File: src/rtl/hazard_ctrl.sv
// Pipeline hazard/stall controller: load-use stall, branch flush, data-memory freeze with watchdog abort.
// Optional performance counters are built only when HAZARD_PERF_CNT_EN is defined.
module hazard_ctrl #(
  parameter int unsigned TIMEOUT = 16,
  parameter int unsigned CNT_W   = 32
) (
  input  logic             clk,
  input  logic             reset,
  input  logic [4:0]       ID_rs,
  input  logic [4:0]       ID_rt,
  input  logic             ID_UseRs,
  input  logic             ID_UseRt,
  input  logic             ID_BranchTaken,
  input  logic [4:0]       EX_rd,
  input  logic             EX_RegWrite,
  input  logic             EX_MemRead,
  input  logic             MEM_Req,
  input  logic             MEM_Ready,
  output logic             PC_Write,
  output logic             IFID_Write,
  output logic             IDEX_Write,
  output logic             EXMEM_Write,
  output logic             IFID_Flush,
  output logic             IDEX_Flush,
  output logic             MEMWB_Flush,
  output logic             MemTimeout,
  output logic [CNT_W-1:0] StallCnt,
  output logic [CNT_W-1:0] FlushCnt
);

  localparam int unsigned          WCNT_W    = 8;
  localparam logic [WCNT_W-1:0]    WCNT_LAST = WCNT_W'(TIMEOUT - 1);

  typedef enum logic [1:0] {
    RUN   = 2'd0,
    WAIT  = 2'd1,
    ABORT = 2'd2
  } state_t;

  state_t            state_q, state_d;
  logic [WCNT_W-1:0] wcnt_q, wcnt_d;
  logic              lu;
  logic              mw;
  logic              freeze;

  assign lu = EX_MemRead & EX_RegWrite & (EX_rd != 5'd0) &
              ((ID_UseRs & (EX_rd == ID_rs)) | (ID_UseRt & (EX_rd == ID_rt)));
  assign mw = MEM_Req & ~MEM_Ready;

  // A WAIT cycle that sees MEM_Ready is treated exactly like a RUN cycle.
  assign freeze = ((state_q == RUN) & mw) | ((state_q == WAIT) & ~MEM_Ready);

  always_ff @(posedge clk) begin
    if (reset) begin
      state_q <= RUN;
      wcnt_q  <= '0;
    end else begin
      state_q <= state_d;
      wcnt_q  <= wcnt_d;
    end
  end

  // Next state and hazard controls; MEM_Ready beats the watchdog on the last wait cycle.
  always_comb begin
    state_d     = state_q;
    wcnt_d      = wcnt_q;
    PC_Write    = 1'b1;
    IFID_Write  = 1'b1;
    IDEX_Write  = 1'b1;
    EXMEM_Write = 1'b1;
    IFID_Flush  = 1'b0;
    IDEX_Flush  = 1'b0;
    MEMWB_Flush = 1'b0;
    MemTimeout  = 1'b0;

    unique case (state_q)
      RUN: begin
        if (mw) begin
          state_d = WAIT;
          wcnt_d  = WCNT_W'(1);
        end
      end
      WAIT: begin
        if (MEM_Ready) begin
          state_d = RUN;
          wcnt_d  = '0;
        end else begin
          wcnt_d = wcnt_q + WCNT_W'(1);
          if (wcnt_q == WCNT_LAST) begin
            state_d = ABORT;
          end
        end
      end
      ABORT: begin
        state_d = RUN;
        wcnt_d  = '0;
      end
      default: begin
        state_d = RUN;
        wcnt_d  = '0;
      end
    endcase

    if (!reset) begin
      if (state_q == ABORT) begin
        IFID_Flush  = 1'b1;
        IDEX_Flush  = 1'b1;
        MEMWB_Flush = 1'b1;
        MemTimeout  = 1'b1;
      end else if (freeze) begin
        PC_Write    = 1'b0;
        IFID_Write  = 1'b0;
        IDEX_Write  = 1'b0;
        EXMEM_Write = 1'b0;
        MEMWB_Flush = 1'b1;
      end else if (lu) begin
        // Branch outcome in ID is stale while its operand is still loading.
        PC_Write   = 1'b0;
        IFID_Write = 1'b0;
        IDEX_Flush = 1'b1;
      end else if (ID_BranchTaken) begin
        IFID_Flush = 1'b1;
      end
    end
  end

`ifdef HAZARD_PERF_CNT_EN
  logic [CNT_W-1:0] stall_cnt_q;
  logic [CNT_W-1:0] flush_cnt_q;

  // Saturating event counters.
  always_ff @(posedge clk) begin
    if (reset) begin
      stall_cnt_q <= '0;
      flush_cnt_q <= '0;
    end else begin
      if (!PC_Write && (stall_cnt_q != '1)) begin
        stall_cnt_q <= stall_cnt_q + CNT_W'(1);
      end
      if (IFID_Flush && (flush_cnt_q != '1)) begin
        flush_cnt_q <= flush_cnt_q + CNT_W'(1);
      end
    end
  end

  assign StallCnt = stall_cnt_q;
  assign FlushCnt = flush_cnt_q;
`else
  assign StallCnt = '0;
  assign FlushCnt = '0;
`endif

endmodule
File: config.mk
export PLATFORM = ihp-sg13g2
export DESIGN_NAME = hazard_ctrl
export DESIGN_NICKNAME = d
export VERILOG_FILES = /design/src/rtl/hazard_ctrl.sv
export SDC_FILE = /design/constraint.sdc
export NUM_CORES = 1
export LEC_CHECK = 0
export BUFFER_PORTS_ARGS = -buffer_cell sg13g2_buf_2
export CAP_MARGIN = 20
export CORE_MARGIN = 22
export CORE_UTILIZATION = 44
export DETAILED_ROUTE_END_ITERATION = 12
export GPL_TIMING_DRIVEN = 0
export PLACE_DENSITY = 0.94
export SLEW_MARGIN = 20
export SYNTH_ARGS = -nofsm -noshare
export SYNTH_HDL_FRONTEND = slang
export SYNTH_SLANG_ARGS = --single-unit
File: constraint.sdc
create_clock -name clk -period 2.1 [get_ports clk]
set_input_delay 0.21 -clock clk [delete_from_list [all_inputs] [get_ports clk]]
set_output_delay 0.21 -clock clk [all_outputs]
set_load 0.01 [all_outputs]
# Yosys cells after proc, flatten, opt, wreduce, memory -nomap -nowiden
# Cells that the tools add are included.
# word_totals
ff_bits	10
latch_bits	0
mem_bits_rw	0
rom_bits	0
in_bits	24
out_inout_bits	72
wordCells	52
mem_count	0
# classes
add_sub_neg	1
multipliers	0
div	0
order_cmp	0
n_eq_ne	7
shift	0
muxes	28
bitwise_logic	11
n_reduce_logical	3
# op_table
op	count
$mux 1	21
$mux 8	2
$pmux 8 s2	1
$eq 5x5->1	2
$add 8x1->8 const B	1
$and 1x1->1	8
$eq 8x4->1 const B	1
$mux 2	3
$reduce_bool 5->1	1
$pmux 2 s2	1
$ne 3x2->1 const B	1
$eq 2x1->1 const B	1
$eq 2x2->1 const B	1
$logic_not 2->1	1
$ne 2x2->1 const B	1
$or 1x1->1	2
$reduce_and 2->1	1
$not 1->1	1

# Longest topological paths before layout
# Gate-level depths: netlist (run 1).
# logic_depth
word_depth	8
depth_mapped	6

# Worst setup path after synthesis (run 1)
# Ideal clock, no wire load.
# synth_timing
path_kind	in2out
from	in EX_rd[3]
to	out PC_Write
t_arrival_ps	800
t_required_ps	1890
slack_ps	1090
stages	6
path_buffers	1
path_cell_list	nor4_1 -> a21oi_1 -> nand3b_1 -> a21oi_1 -> nor2b_1 -> buf_1
# synth_between
elab_chain_cells	8
word_cells_on_any_way	12
cone_classes	eq/ne: 2; mux: 4; bitwise: 5; reduce/logical: 1
# synth_lines
element	line_no	rtl
start, declared	14	input logic [4:0] EX_rd,
$eq 5x5->1	47	((ID_UseRs & (EX_rd == ID_rs)) | (ID_UseRt & (EX_rd == ID_rt)));
$and 1x1->1	47	
$or 1x1->1	47	
$and 1x1->1 *	46	assign lu = EX_MemRead & EX_RegWrite & (EX_rd != 5'd0) &
$mux 1 * (4 in a row)	--	
end, declared	19	output logic PC_Write,
# Every way passes the cells marked *; elsewhere a longest branch is shown, timed or not.

# Worst setup path in the final report (run 1)
# layout_timing
from	in EX_rd[0]
to	out IDEX_Flush
# layout_between
elab_chain_cells	8
word_cells_on_any_way	12
cone_classes	eq/ne: 2; mux: 4; bitwise: 5; reduce/logical: 1
# layout_lines
element	line_no	rtl
$eq 5x5->1	47	
$and 1x1->1	47	
$or 1x1->1	47	
$and 1x1->1 *	46	
$mux 1 *	116	end else if (lu) begin
$mux 1 *	110	end else if (freeze) begin
$mux 1 *	105	if (state_q == ABORT) begin
$mux 1 *	104	if (!reset) begin
end, declared	24	output logic IDEX_Flush,
# Marks and branches as above.

==> flow_metrics.tcl, run 1 <==
set metrics [dict create \
    die_h_um 107 \
    max_slew_margin_pct 91.1 \
    grt_max_degree 9 \
    hold_class "primary input to flop" \
    ys_ff_latch 10 \
    clk_pin_slew_worst_paths_ps 60 \
    antenna_found_initial 0 \
    min_period_ps 1290 \
    power.density_nw_per_um2 170 \
    clk_latency_ps 150 \
    root_buffer "buf_2" \
    fin_worst_skew_ps 1.79 \
    final_cells 259 \
    cp.required_ps 1890 \
    ys_seq_area_share_pct 28.1 \
    io_pins 96 \
    cts_buffer_depth 2 \
    first_pass_iters 4 \
    htree_levels 1 \
    die_area_um2 11400 \
    end_kind "primary output" \
    portBuffers 31 \
    grt_pass1_vias 975 \
    fill_cells 210 \
    slew_viol_final 0 \
    critPathArrivalTime_ps 1080 \
    hold_buffers 0 \
    antennaDiodeCount 0 \
    postLayoutCoreUtil_pct 68.2 \
    drv_cap 0 \
    core-area_um2 3770 \
    rsz0062_at_grt "no" \
    placedCellCount 256 \
    muxShareOfSynthArea_pct 0 \
    setup_viol 0 \
    finalHoldViolCount 0 \
    grt_use_total_pct 6.06 \
    power.total_w 0.000436 \
    leakage_nw 83.3 \
    grt_pass1_wl_um 7220 \
    nets 285 \
    overflow 0 \
    via_count 953 \
    initial_core_util_pct 46.2 \
    final_common_cell "buf_1" \
    die-width_um 107 \
    fmax_mhz 775 \
    cts.sinks 10 \
    synth_cell_types 25 \
    drt_iter0_drc 55 \
    criticalPathCategory "primary input to primary output" \
    dpl.hpwl_um 4630 \
    period_share_pct 61.5 \
    post-cts-setup-buffers 0 \
    yosys_warnings 1 \
    drv_fanout 0 \
    r2r_setup_slack_ps 1030 \
    synthSimpleGateAreaFrac_pct 20.3 \
    area_delta_synth_final_pct 47.7 \
    layout_common_cells "66 x buf_1, 64 x tielo, 34 x buf_2" \
    synth_xor_xnor_area_share_pct 12.5 \
    wl_per_cell_um 19.3 \
    ant_nets 0 \
    drive_above_1_share_pct 14.3 \
    synth_compound_area_share_pct 8.64 \
    rows 16 \
    worst_setup_path_start_kind "primary input" \
    synth.avg_cell_area_um2 11.4 \
    ir_worst_vdd_mv 1.70 \
    status "finished clean" \
    via_per_inst 3.68 \
    cts_buffers 3 \
    route.detailed.drc 0 \
    cts_tree "built" \
    synthCells 153 \
    finalSetupTns_ps 0 \
    syn_area_um2 1740 \
    worst_slew_pin_slew_ps 224 \
    cts_resized 0 \
    gp_congestion 0.552 \
    wl_um 4990 \
    synth_comb_area_leader "buffers and inverters" \
    worst-path-max-fanout 3 \
    taps 0 \
]
## cell type report
class	instances	area (um^2)	share of cell area [%]
Inverter	4	21.8	0.846
Clock buffer	3	27.2	1.06
Buffer	67	494	19.2
Timing Repair Buffer	31	281	10.9
Tie cell	74	537	20.9
Multi-Input combinational cell	70	722	28.1
Sequential cell	10	490	19.0
## logic make-up after synthesis
group / Yosys count
buf+inv: 71
simple gates: 40
compound gates: 15
xor+xnor: 15
flops: 10
other cells: 2
## layer usage
layer	track usage, %	wire length (um)
Metal5	0	0
Metal4	0	61
Metal3	8.06	1780
Metal2	17.5	3150
## state kept, by name, summed over array words and instances (netlist names)
name and count:
state_q 2, wcnt_q 8
## worst max-delay path, cell delays in order
cell and delay (ps):
buf_2 80, xor2_1 120, nor4_1 200, a22oi_1 140
nor2b_1 120, a21o_1 130, buf_2 90
## Yosys cell counts (all sizes together)
cell	n	area share, %
a21o	2	1.5
a21oi	9	5.0
a22oi	1	0.62
and2	4	2.1
buf	67	28
dfrbpq	10	28
inv	4	1.3
nand2	8	3.3
nand2b	2	1.4
nand3	3	1.6
nand3b	1	0.73
nand4	1	0.63
nor2	11	4.6
nor2b	3	1.6
nor3	1	0.52
nor4	4	2.5
o21ai	3	1.6
or3	2	1.5
tiehi	1	0.42
tielo	1	0.42
xnor2	3	2.5
xor2	12	10
## final timing paths
kind	start	to	cells after the start
setup / recovery	EX_rd[0]	IDEX_Flush	7
hold / removal	reset	wcnt_q[0]$_SDFFE_PP0P_	3
setup reg to reg	state_q[0]$_SDFFE_PP0P_	wcnt_q[7]$_SDFFE_PP0P_	6
hold reg to reg	wcnt_q[7]$_SDFFE_PP0P_	wcnt_q[7]$_SDFFE_PP0P_	2
## per-stage QoR
| step | area, um^2 | worst slack (ps) | hold slack, ps |
|---|---|---|---|
| 6_report | 2570 | 809 | 285 |
| 3_3_place_gp | 2550 | 887 | 305 |
| 3_5_place_dp | 2550 | 824 | 319 |
| 5_1_grt | 2570 | 743 | 302 |
| 4_1_cts | 2570 | 824 | 284 |
| 2_1_floorplan | 2260 | 1090 | 290 |
## power breakdown
group | total [W] | switching [W] | internal, W
sequential | 0.000262 | 0.00000199 | 0.000260
combinational | 0.000109 | 0.0000626 | 0.0000464
clock | 0.0000658 | 0.0000373 | 0.0000284
No activity file was read; power rests on OpenSTA's default activity.
==> inputs of run 2 (changes only) <==
- ABC_AREA: unset -> 1
- CORE_UTILIZATION: 44 -> 38
- PLACE_DENSITY: 0.94 -> 0.84
- clock period: 2.1 -> 1.15 ns (I/O delays scaled with it)
==> run 2 against run 1 <==
Clock power rose to 2.6 times the previous value; global-route usage decreased by 1.3 points; clock skew down 1.4 ps; non-clock buffer count unchanged; worst setup slack got worse by 720 ps; critical endpoint is now IFID_Flush; largest cell class is now multi-input gates; combinational power rose by 92%; worst hold slack worse by 170 ps; via count is 5.8% higher; sequential power grew 83%; count of clock-buffer cells in the layout is the same.
==> flow_metrics.tcl, run 2 <==
set metrics [dict create \
    status "finished clean" \
    drt_iter0_drc 39 \
    top_regs "wcnt_q x8, state_q x2" \
    gp_congestion 0.530 \
    seq_power_share_pct 55.8 \
    p_sw_share_pct 23.4 \
    clkPwrFrac_pct 19.8 \
    rows 18 \
    first_pass_iters 4 \
    combPwrFrac_pct 24.3 \
    dpl.hpwl_um 4420 \
    area_delta_synth_final_pct 45.9 \
    route.detailed.drc 0 \
    hold_buffers 0 \
    period_share_pct 92.2 \
    grt_util_metal2_pct 13.7 \
    worst_setup_path_start_kind "flop" \
    ys_ff_latch 10 \
    synth_area_leaders "dfrbpq_1 26%, buf_1 26%, nand2_1 11%, nor2_1 5.8%, inv_1 4.4%" \
    synth_most_common_cell "buf_1" \
    drv_cap 0 \
    die-width_um 114 \
    synth.avg_cell_area_um2 10.1 \
    core-area_um2 4740 \
    critPathArrivalTime_ps 950 \
    worst_slew_pin_slew_ps 206 \
    die_area_um2 13000 \
    via_per_inst 3.46 \
    metal3_usage_pct 6.39 \
    grt_pass1_vias 965 \
    ir_worst_vdd_mv 3.33 \
    worst-path-max-fanout 5 \
    fmax_mhz 943 \
    fill_cells 292 \
    cts_buffers 3 \
    drive_above_1_share_pct 15.1 \
    io_pins 96 \
    p_switching_w 0.000201 \
    critPathBufInv 1 \
    crit_chain "nor2_2 -> nand2_1 -> nand2b_1 -> nor2_1 -> and2_1 -> nand2_1 -> nand2_1 -> buf_2" \
    clk_pin_slew_worst_paths_ps 40 \
    clk_latency_ps 170 \
    synthCells 184 \
    layout_common_cells "67 x buf_1, 64 x tielo, 31 x buf_2" \
    synth_top_cell_by_area "dfrbpq_1" \
    min_period_ps 1060 \
    finalSetupTns_ps 0 \
    synth_commonest_cells "66 x buf_1, 29 x nand2_1, 15 x inv_1, 15 x nor2_1, 10 x dfrbpq_1" \
    die_h_um 114 \
    taps 0 \
    synth_cell_types 23 \
    htree_levels 1 \
    hold_class "primary input to flop" \
    power.total_w 0.000861 \
    slew_viol_final 0 \
    criticalPathCategory "flop to primary output" \
    end_kind "primary output" \
    final_cells 291 \
    slowest_delay_ps 220 \
    ant_nets 0 \
    grt_pass1_wl_um 6490 \
    antennaDiodeCount 0 \
    syn_area_um2 1870 \
    cts_buffer_depth 2 \
    placedCellCount 287 \
    grt_max_degree 9 \
    critical-path-slowest-cell "dfrbpq_2" \
    crit_family "simple AND/OR/NAND/NOR gates" \
    wl_per_cell_um 16.2 \
    antenna_found_initial 0 \
    via_count 1008 \
    yosys_warnings 1 \
    setup_viol 0 \
    p_int_w 0.000659 \
    rsz0062_at_grt "no" \
    grt_use_total_pct 4.76 \
    power.density_nw_per_um2 316 \
    busiest_layer "Metal2" \
    drv_fanout 0 \
    wl_um 4710 \
    netlist.area_leader.share_pct 26.2 \
    finalHoldViolCount 0 \
    portBuffers 31 \
    cts.sinks 10 \
    root_buffer "buf_4" \
    globalRoutemetal4Util_pct 0 \
    initial_core_util_pct 39.4 \
    leakage_nw 133 \
    nets 317 \
    largest-register "wcnt_q" \
    ys_seq_area_share_pct 26.2 \
    fin_worst_skew_ps 0.371 \
    cp.required_ps 1030 \
    final_common_cell "buf_1" \
    synth_flop_cell "dfrbpq_1" \
    overflow 0 \
    max_slew_margin_pct 91.8 \
    cts_tree "built" \
    largest_reg_flops 8 \
    path_common_cell "nand2_1" \
]
[run 2: final cells by class]
class                           count  area [um^2]  share of cell area, %
Tie cell                           74          537                   19.7
Inverter                           17         99.8                   3.66
Sequential cell                    10          492                   18.1
Multi-Input combinational cell     89          784                   28.8
Clock buffer                        3         43.5                   1.60
Timing Repair Buffer               32          288                   10.6
Buffer                             66          479                   17.6
[run 2: cell families (layout without fill, tap and decap cells)]
kind of cell           after synthesis  in the layout  share of synthesized area (%)
AO/OA/AOI/OAI                       12             12                           5.83
XOR/XNOR                             3              3                           2.33
buffers and inverters               83            118                           31.0
flip-flops                          10             10                           26.2
other                                2             74                          0.777
AND/OR/NAND/NOR                     74             74                           33.8
[run 2: per-stage QoR]
stage	worst slack (ps)	utilization, %	instance area (um^2)	hold slack (ps)
finish	89.5	57.5	2720	118
global route	8.91	57.5	2720	122
CTS	28.0	57.3	2710	119
detailed placement	161	56.4	2670	299
global placement	173	56.4	2670	294
floorplan	311	-	2390	168
[run 2: metal layers]
layer	routed length [um]	vias to the layer above	share of wire (%)
Metal5	0	-	0
Metal2	2950	354	63
Metal1	-	650	-
Metal3	1750	4	37
Metal4	9	0	0.19
[run 2: path summary, 6_finish.rpt]
path	end	start	slack [ps]	depth (start not counted)
max reg2reg	wcnt_q[7]$_SDFFE_PP0P_	wcnt_q[0]$_SDFFE_PP0P_	230	6
min	state_q[0]$_SDFFE_PP0P_	reset	120	2
max	IFID_Flush	state_q[1]$_SDFFE_PP0P_	90	8
min reg2reg	wcnt_q[2]$_SDFFE_PP0P_	wcnt_q[2]$_SDFFE_PP0P_	310	2
[run 2: power groups by stage]
| stage | clock network (W) | registers [W] | logic [W] |
|---|---|---|---|
| finish | 0.000171 | 0.000480 | 0.000209 |
| global route | 0.000189 | 0.000480 | 0.000239 |
| CTS | 0.000175 | 0.000480 | 0.000192 |
| detailed placement | 0 | 0.000486 | 0.000192 |
| global placement | 0 | 0.000485 | 0.000191 |
| floorplan | 0 | 0.000485 | 0.000141 |
[run 2: timing repair]
action | in CTS | in global routing
setup buffers | 0 | 1
hold endpoints to repair | 0 | 0
endpoints found under the setup margin | 0 | 4
gates resized for setup | 0 | 1
==> inputs of run 3 (changes only) <==
- BUFFER_PORTS_ARGS: -buffer_cell sg13g2_buf_2 -> -buffer_cell sg13g2_buf_1
- PLACE_DENSITY: 0.84 -> 0.9
==> run 3 against run 2 <==
Critical path depth unchanged; cell area down 1.0%; total power down 1.1%; critical path type unchanged; worst hold slack better by 71 ps; cell count up 0.69%; clock skew up 1.0 ps; routed wire length up 3.4%.
==> flow_metrics.tcl, run 3 (synthesis gave the netlist of run 2 again) <==
set metrics [dict create \
    status "finished clean" \
    slew_viol_final 0 \
    max_slew_margin_pct 91.5 \
    seq_area_um2 494 \
    grt_pass1_wl_um 6980 \
    gp_congestion 0.542 \
    cp.required_ps 1030 \
    leakage_nw 130 \
    ir_worst_vdd_mv 4.39 \
    final_cells 293 \
    period_share_pct 92.5 \
    path_common_cell "nand2_1" \
    hold_class "primary input to flop" \
    final_common_cell "buf_1" \
    hold_buffers 0 \
    cts_tree "built" \
    top_regs "wcnt_q x8, state_q x2" \
    fin_worst_skew_ps 1.40 \
    drv_fanout 0 \
    nets 319 \
    via_per_inst 3.63 \
    end_kind "primary output" \
    route.detailed.drc 0 \
    stdcell_area_um2 2700 \
    worst_slew_pin_slew_ps 214 \
    fmax_mhz 940 \
    largest-register "wcnt_q" \
    multi_input_area_um2 797 \
    taps 0 \
    antennaDiodeCount 0 \
    antenna_found_initial 0 \
    min_period_ps 1060 \
    die_h_um 114 \
    cts_buffers 3 \
    power.total_w 0.000851 \
    drv_cap 0 \
    placed_area_um2 2610 \
    wl_per_cell_um 16.6 \
    overflow 0 \
    finalHoldViolCount 0 \
    critical-path-slowest-cell "dfrbpq_2" \
    r2r_end "wcnt_q[2]$_SDFFE_PP0P_" \
    htree_levels 1 \
    drive_above_1_share_pct 5.80 \
    cp-startpoint "state_q[0]$_SDFFE_PP0P_" \
    area_delta_synth_final_pct 44.4 \
    worst_hold_slack_ps 188 \
    cts.sinks 10 \
    reg2reg_from "state_q[0]$_SDFFE_PP0P_" \
    cts_buffer_depth 2 \
    grt_max_degree 9 \
    io_pins 96 \
    placedCellCount 287 \
    grt_use_total_pct 5.05 \
    root_buffer "buf_4" \
    portBuffers 31 \
    via_count 1064 \
    clk_latency_ps 160 \
    core-area_um2 4740 \
    largest_reg_flops 8 \
    worst-path-max-fanout 3 \
    criticalPathCategory "flop to primary output" \
    first_pass_iters 4 \
    ant_nets 0 \
    critPathArrivalTime_ps 950 \
    drt_iter0_drc 49 \
    setup_viol 0 \
    fill_cells 311 \
    crit_chain "inv_1 -> nor3_2 -> nand2b_2 -> nor2_1 -> and2_1 -> nand2_1 -> nand2_1 -> buf_1" \
    die-width_um 114 \
    grt_pass1_vias 1026 \
    initial_core_util_pct 39.4 \
    r2r_setup_slack_ps 110 \
    reg2reg_depth 8 \
    power.density_nw_per_um2 316 \
    worst_setup_path_start_kind "flop" \
    rows 18 \
    layout_common_cells "100 x buf_1, 64 x tielo, 27 x nand2_1" \
    die_area_um2 13000 \
    setup.worst_path.end "IFID_Flush" \
    slowest_delay_ps 200 \
    clk_pin_slew_worst_paths_ps 40 \
    wl_um 4870 \
    dpl.hpwl_um 4490 \
]
==> run 3: cell count changes in the layout (fill, tap and decap cells not counted), sizes merged <==
| cell | before | now |
|---|---|---|
| buf | 101 | 103 |
==> run 3: cell type report <==
type,instances,area share (%)
Buffer,66,17.8
Clock buffer,3,1.62
Inverter,17,3.70
Multi-Input combinational cell,89,29.5
Sequential cell,10,18.3
Tie cell,74,19.9
Timing Repair Buffer,34,9.15
==> run 3: repair_timing <==
item | CTS | global route
gates resized for setup | 0 | 5
endpoints found under the setup margin | 0 | 6
setup buffers | 0 | 3
==> run 3: worst min path at each step <==
stage	start	endpoint	slack (ps)	cells after the start
6_report	reset	wcnt_q[0]$_SDFFE_PP0P_	190	2
5_1_grt	reset	wcnt_q[0]$_SDFFE_PP0P_	220	2
4_1_cts	reset	wcnt_q[0]$_SDFFE_PP0P_	190	2
3_5_place_dp	wcnt_q[1]$_SDFFE_PP0P_	wcnt_q[1]$_SDFFE_PP0P_	300	2
3_3_place_gp	wcnt_q[1]$_SDFFE_PP0P_	wcnt_q[1]$_SDFFE_PP0P_	290	2
2_1_floorplan	reset	state_q[0]$_SDFFE_PP0P_	170	1
==> run 3: report_power, final <==
part / switching, W / internal [W]
Sequential: 0.00000324 / 0.000478
Combinational: 0.000125 / 0.0000773
Clock: 0.0000721 / 0.0000956
==> run 3: layer usage <==
metal | track usage, % | wire, um | vias to the layer above
Metal3 | 6.96 | 1810 | 8
Metal2 | 14.3 | 3000 | 402
Metal4 | 0 | 61 | 0
Metal1 | - | - | 654
Metal5 | 0 | 0 | -
==> run 3: critical path: cells and delay by family (launching register included) <==
kind	cells	cell delay [ps]
buffers and inverters	2	140
and+or+nand+nor	6	450
DFF	1	200
==> run 3: stage by stage <==
stage | util, % | setup TNS [ps] | worst slack (ps)
floorplan | - | 0 | 311
global placement | 55.2 | 0 | 155
detailed placement | 55.2 | 0 | 113
CTS | 56.1 | 0 | 13.1
global route | 56.9 | -76.3 | -43.2
finish | 56.9 | 0 | 86.7
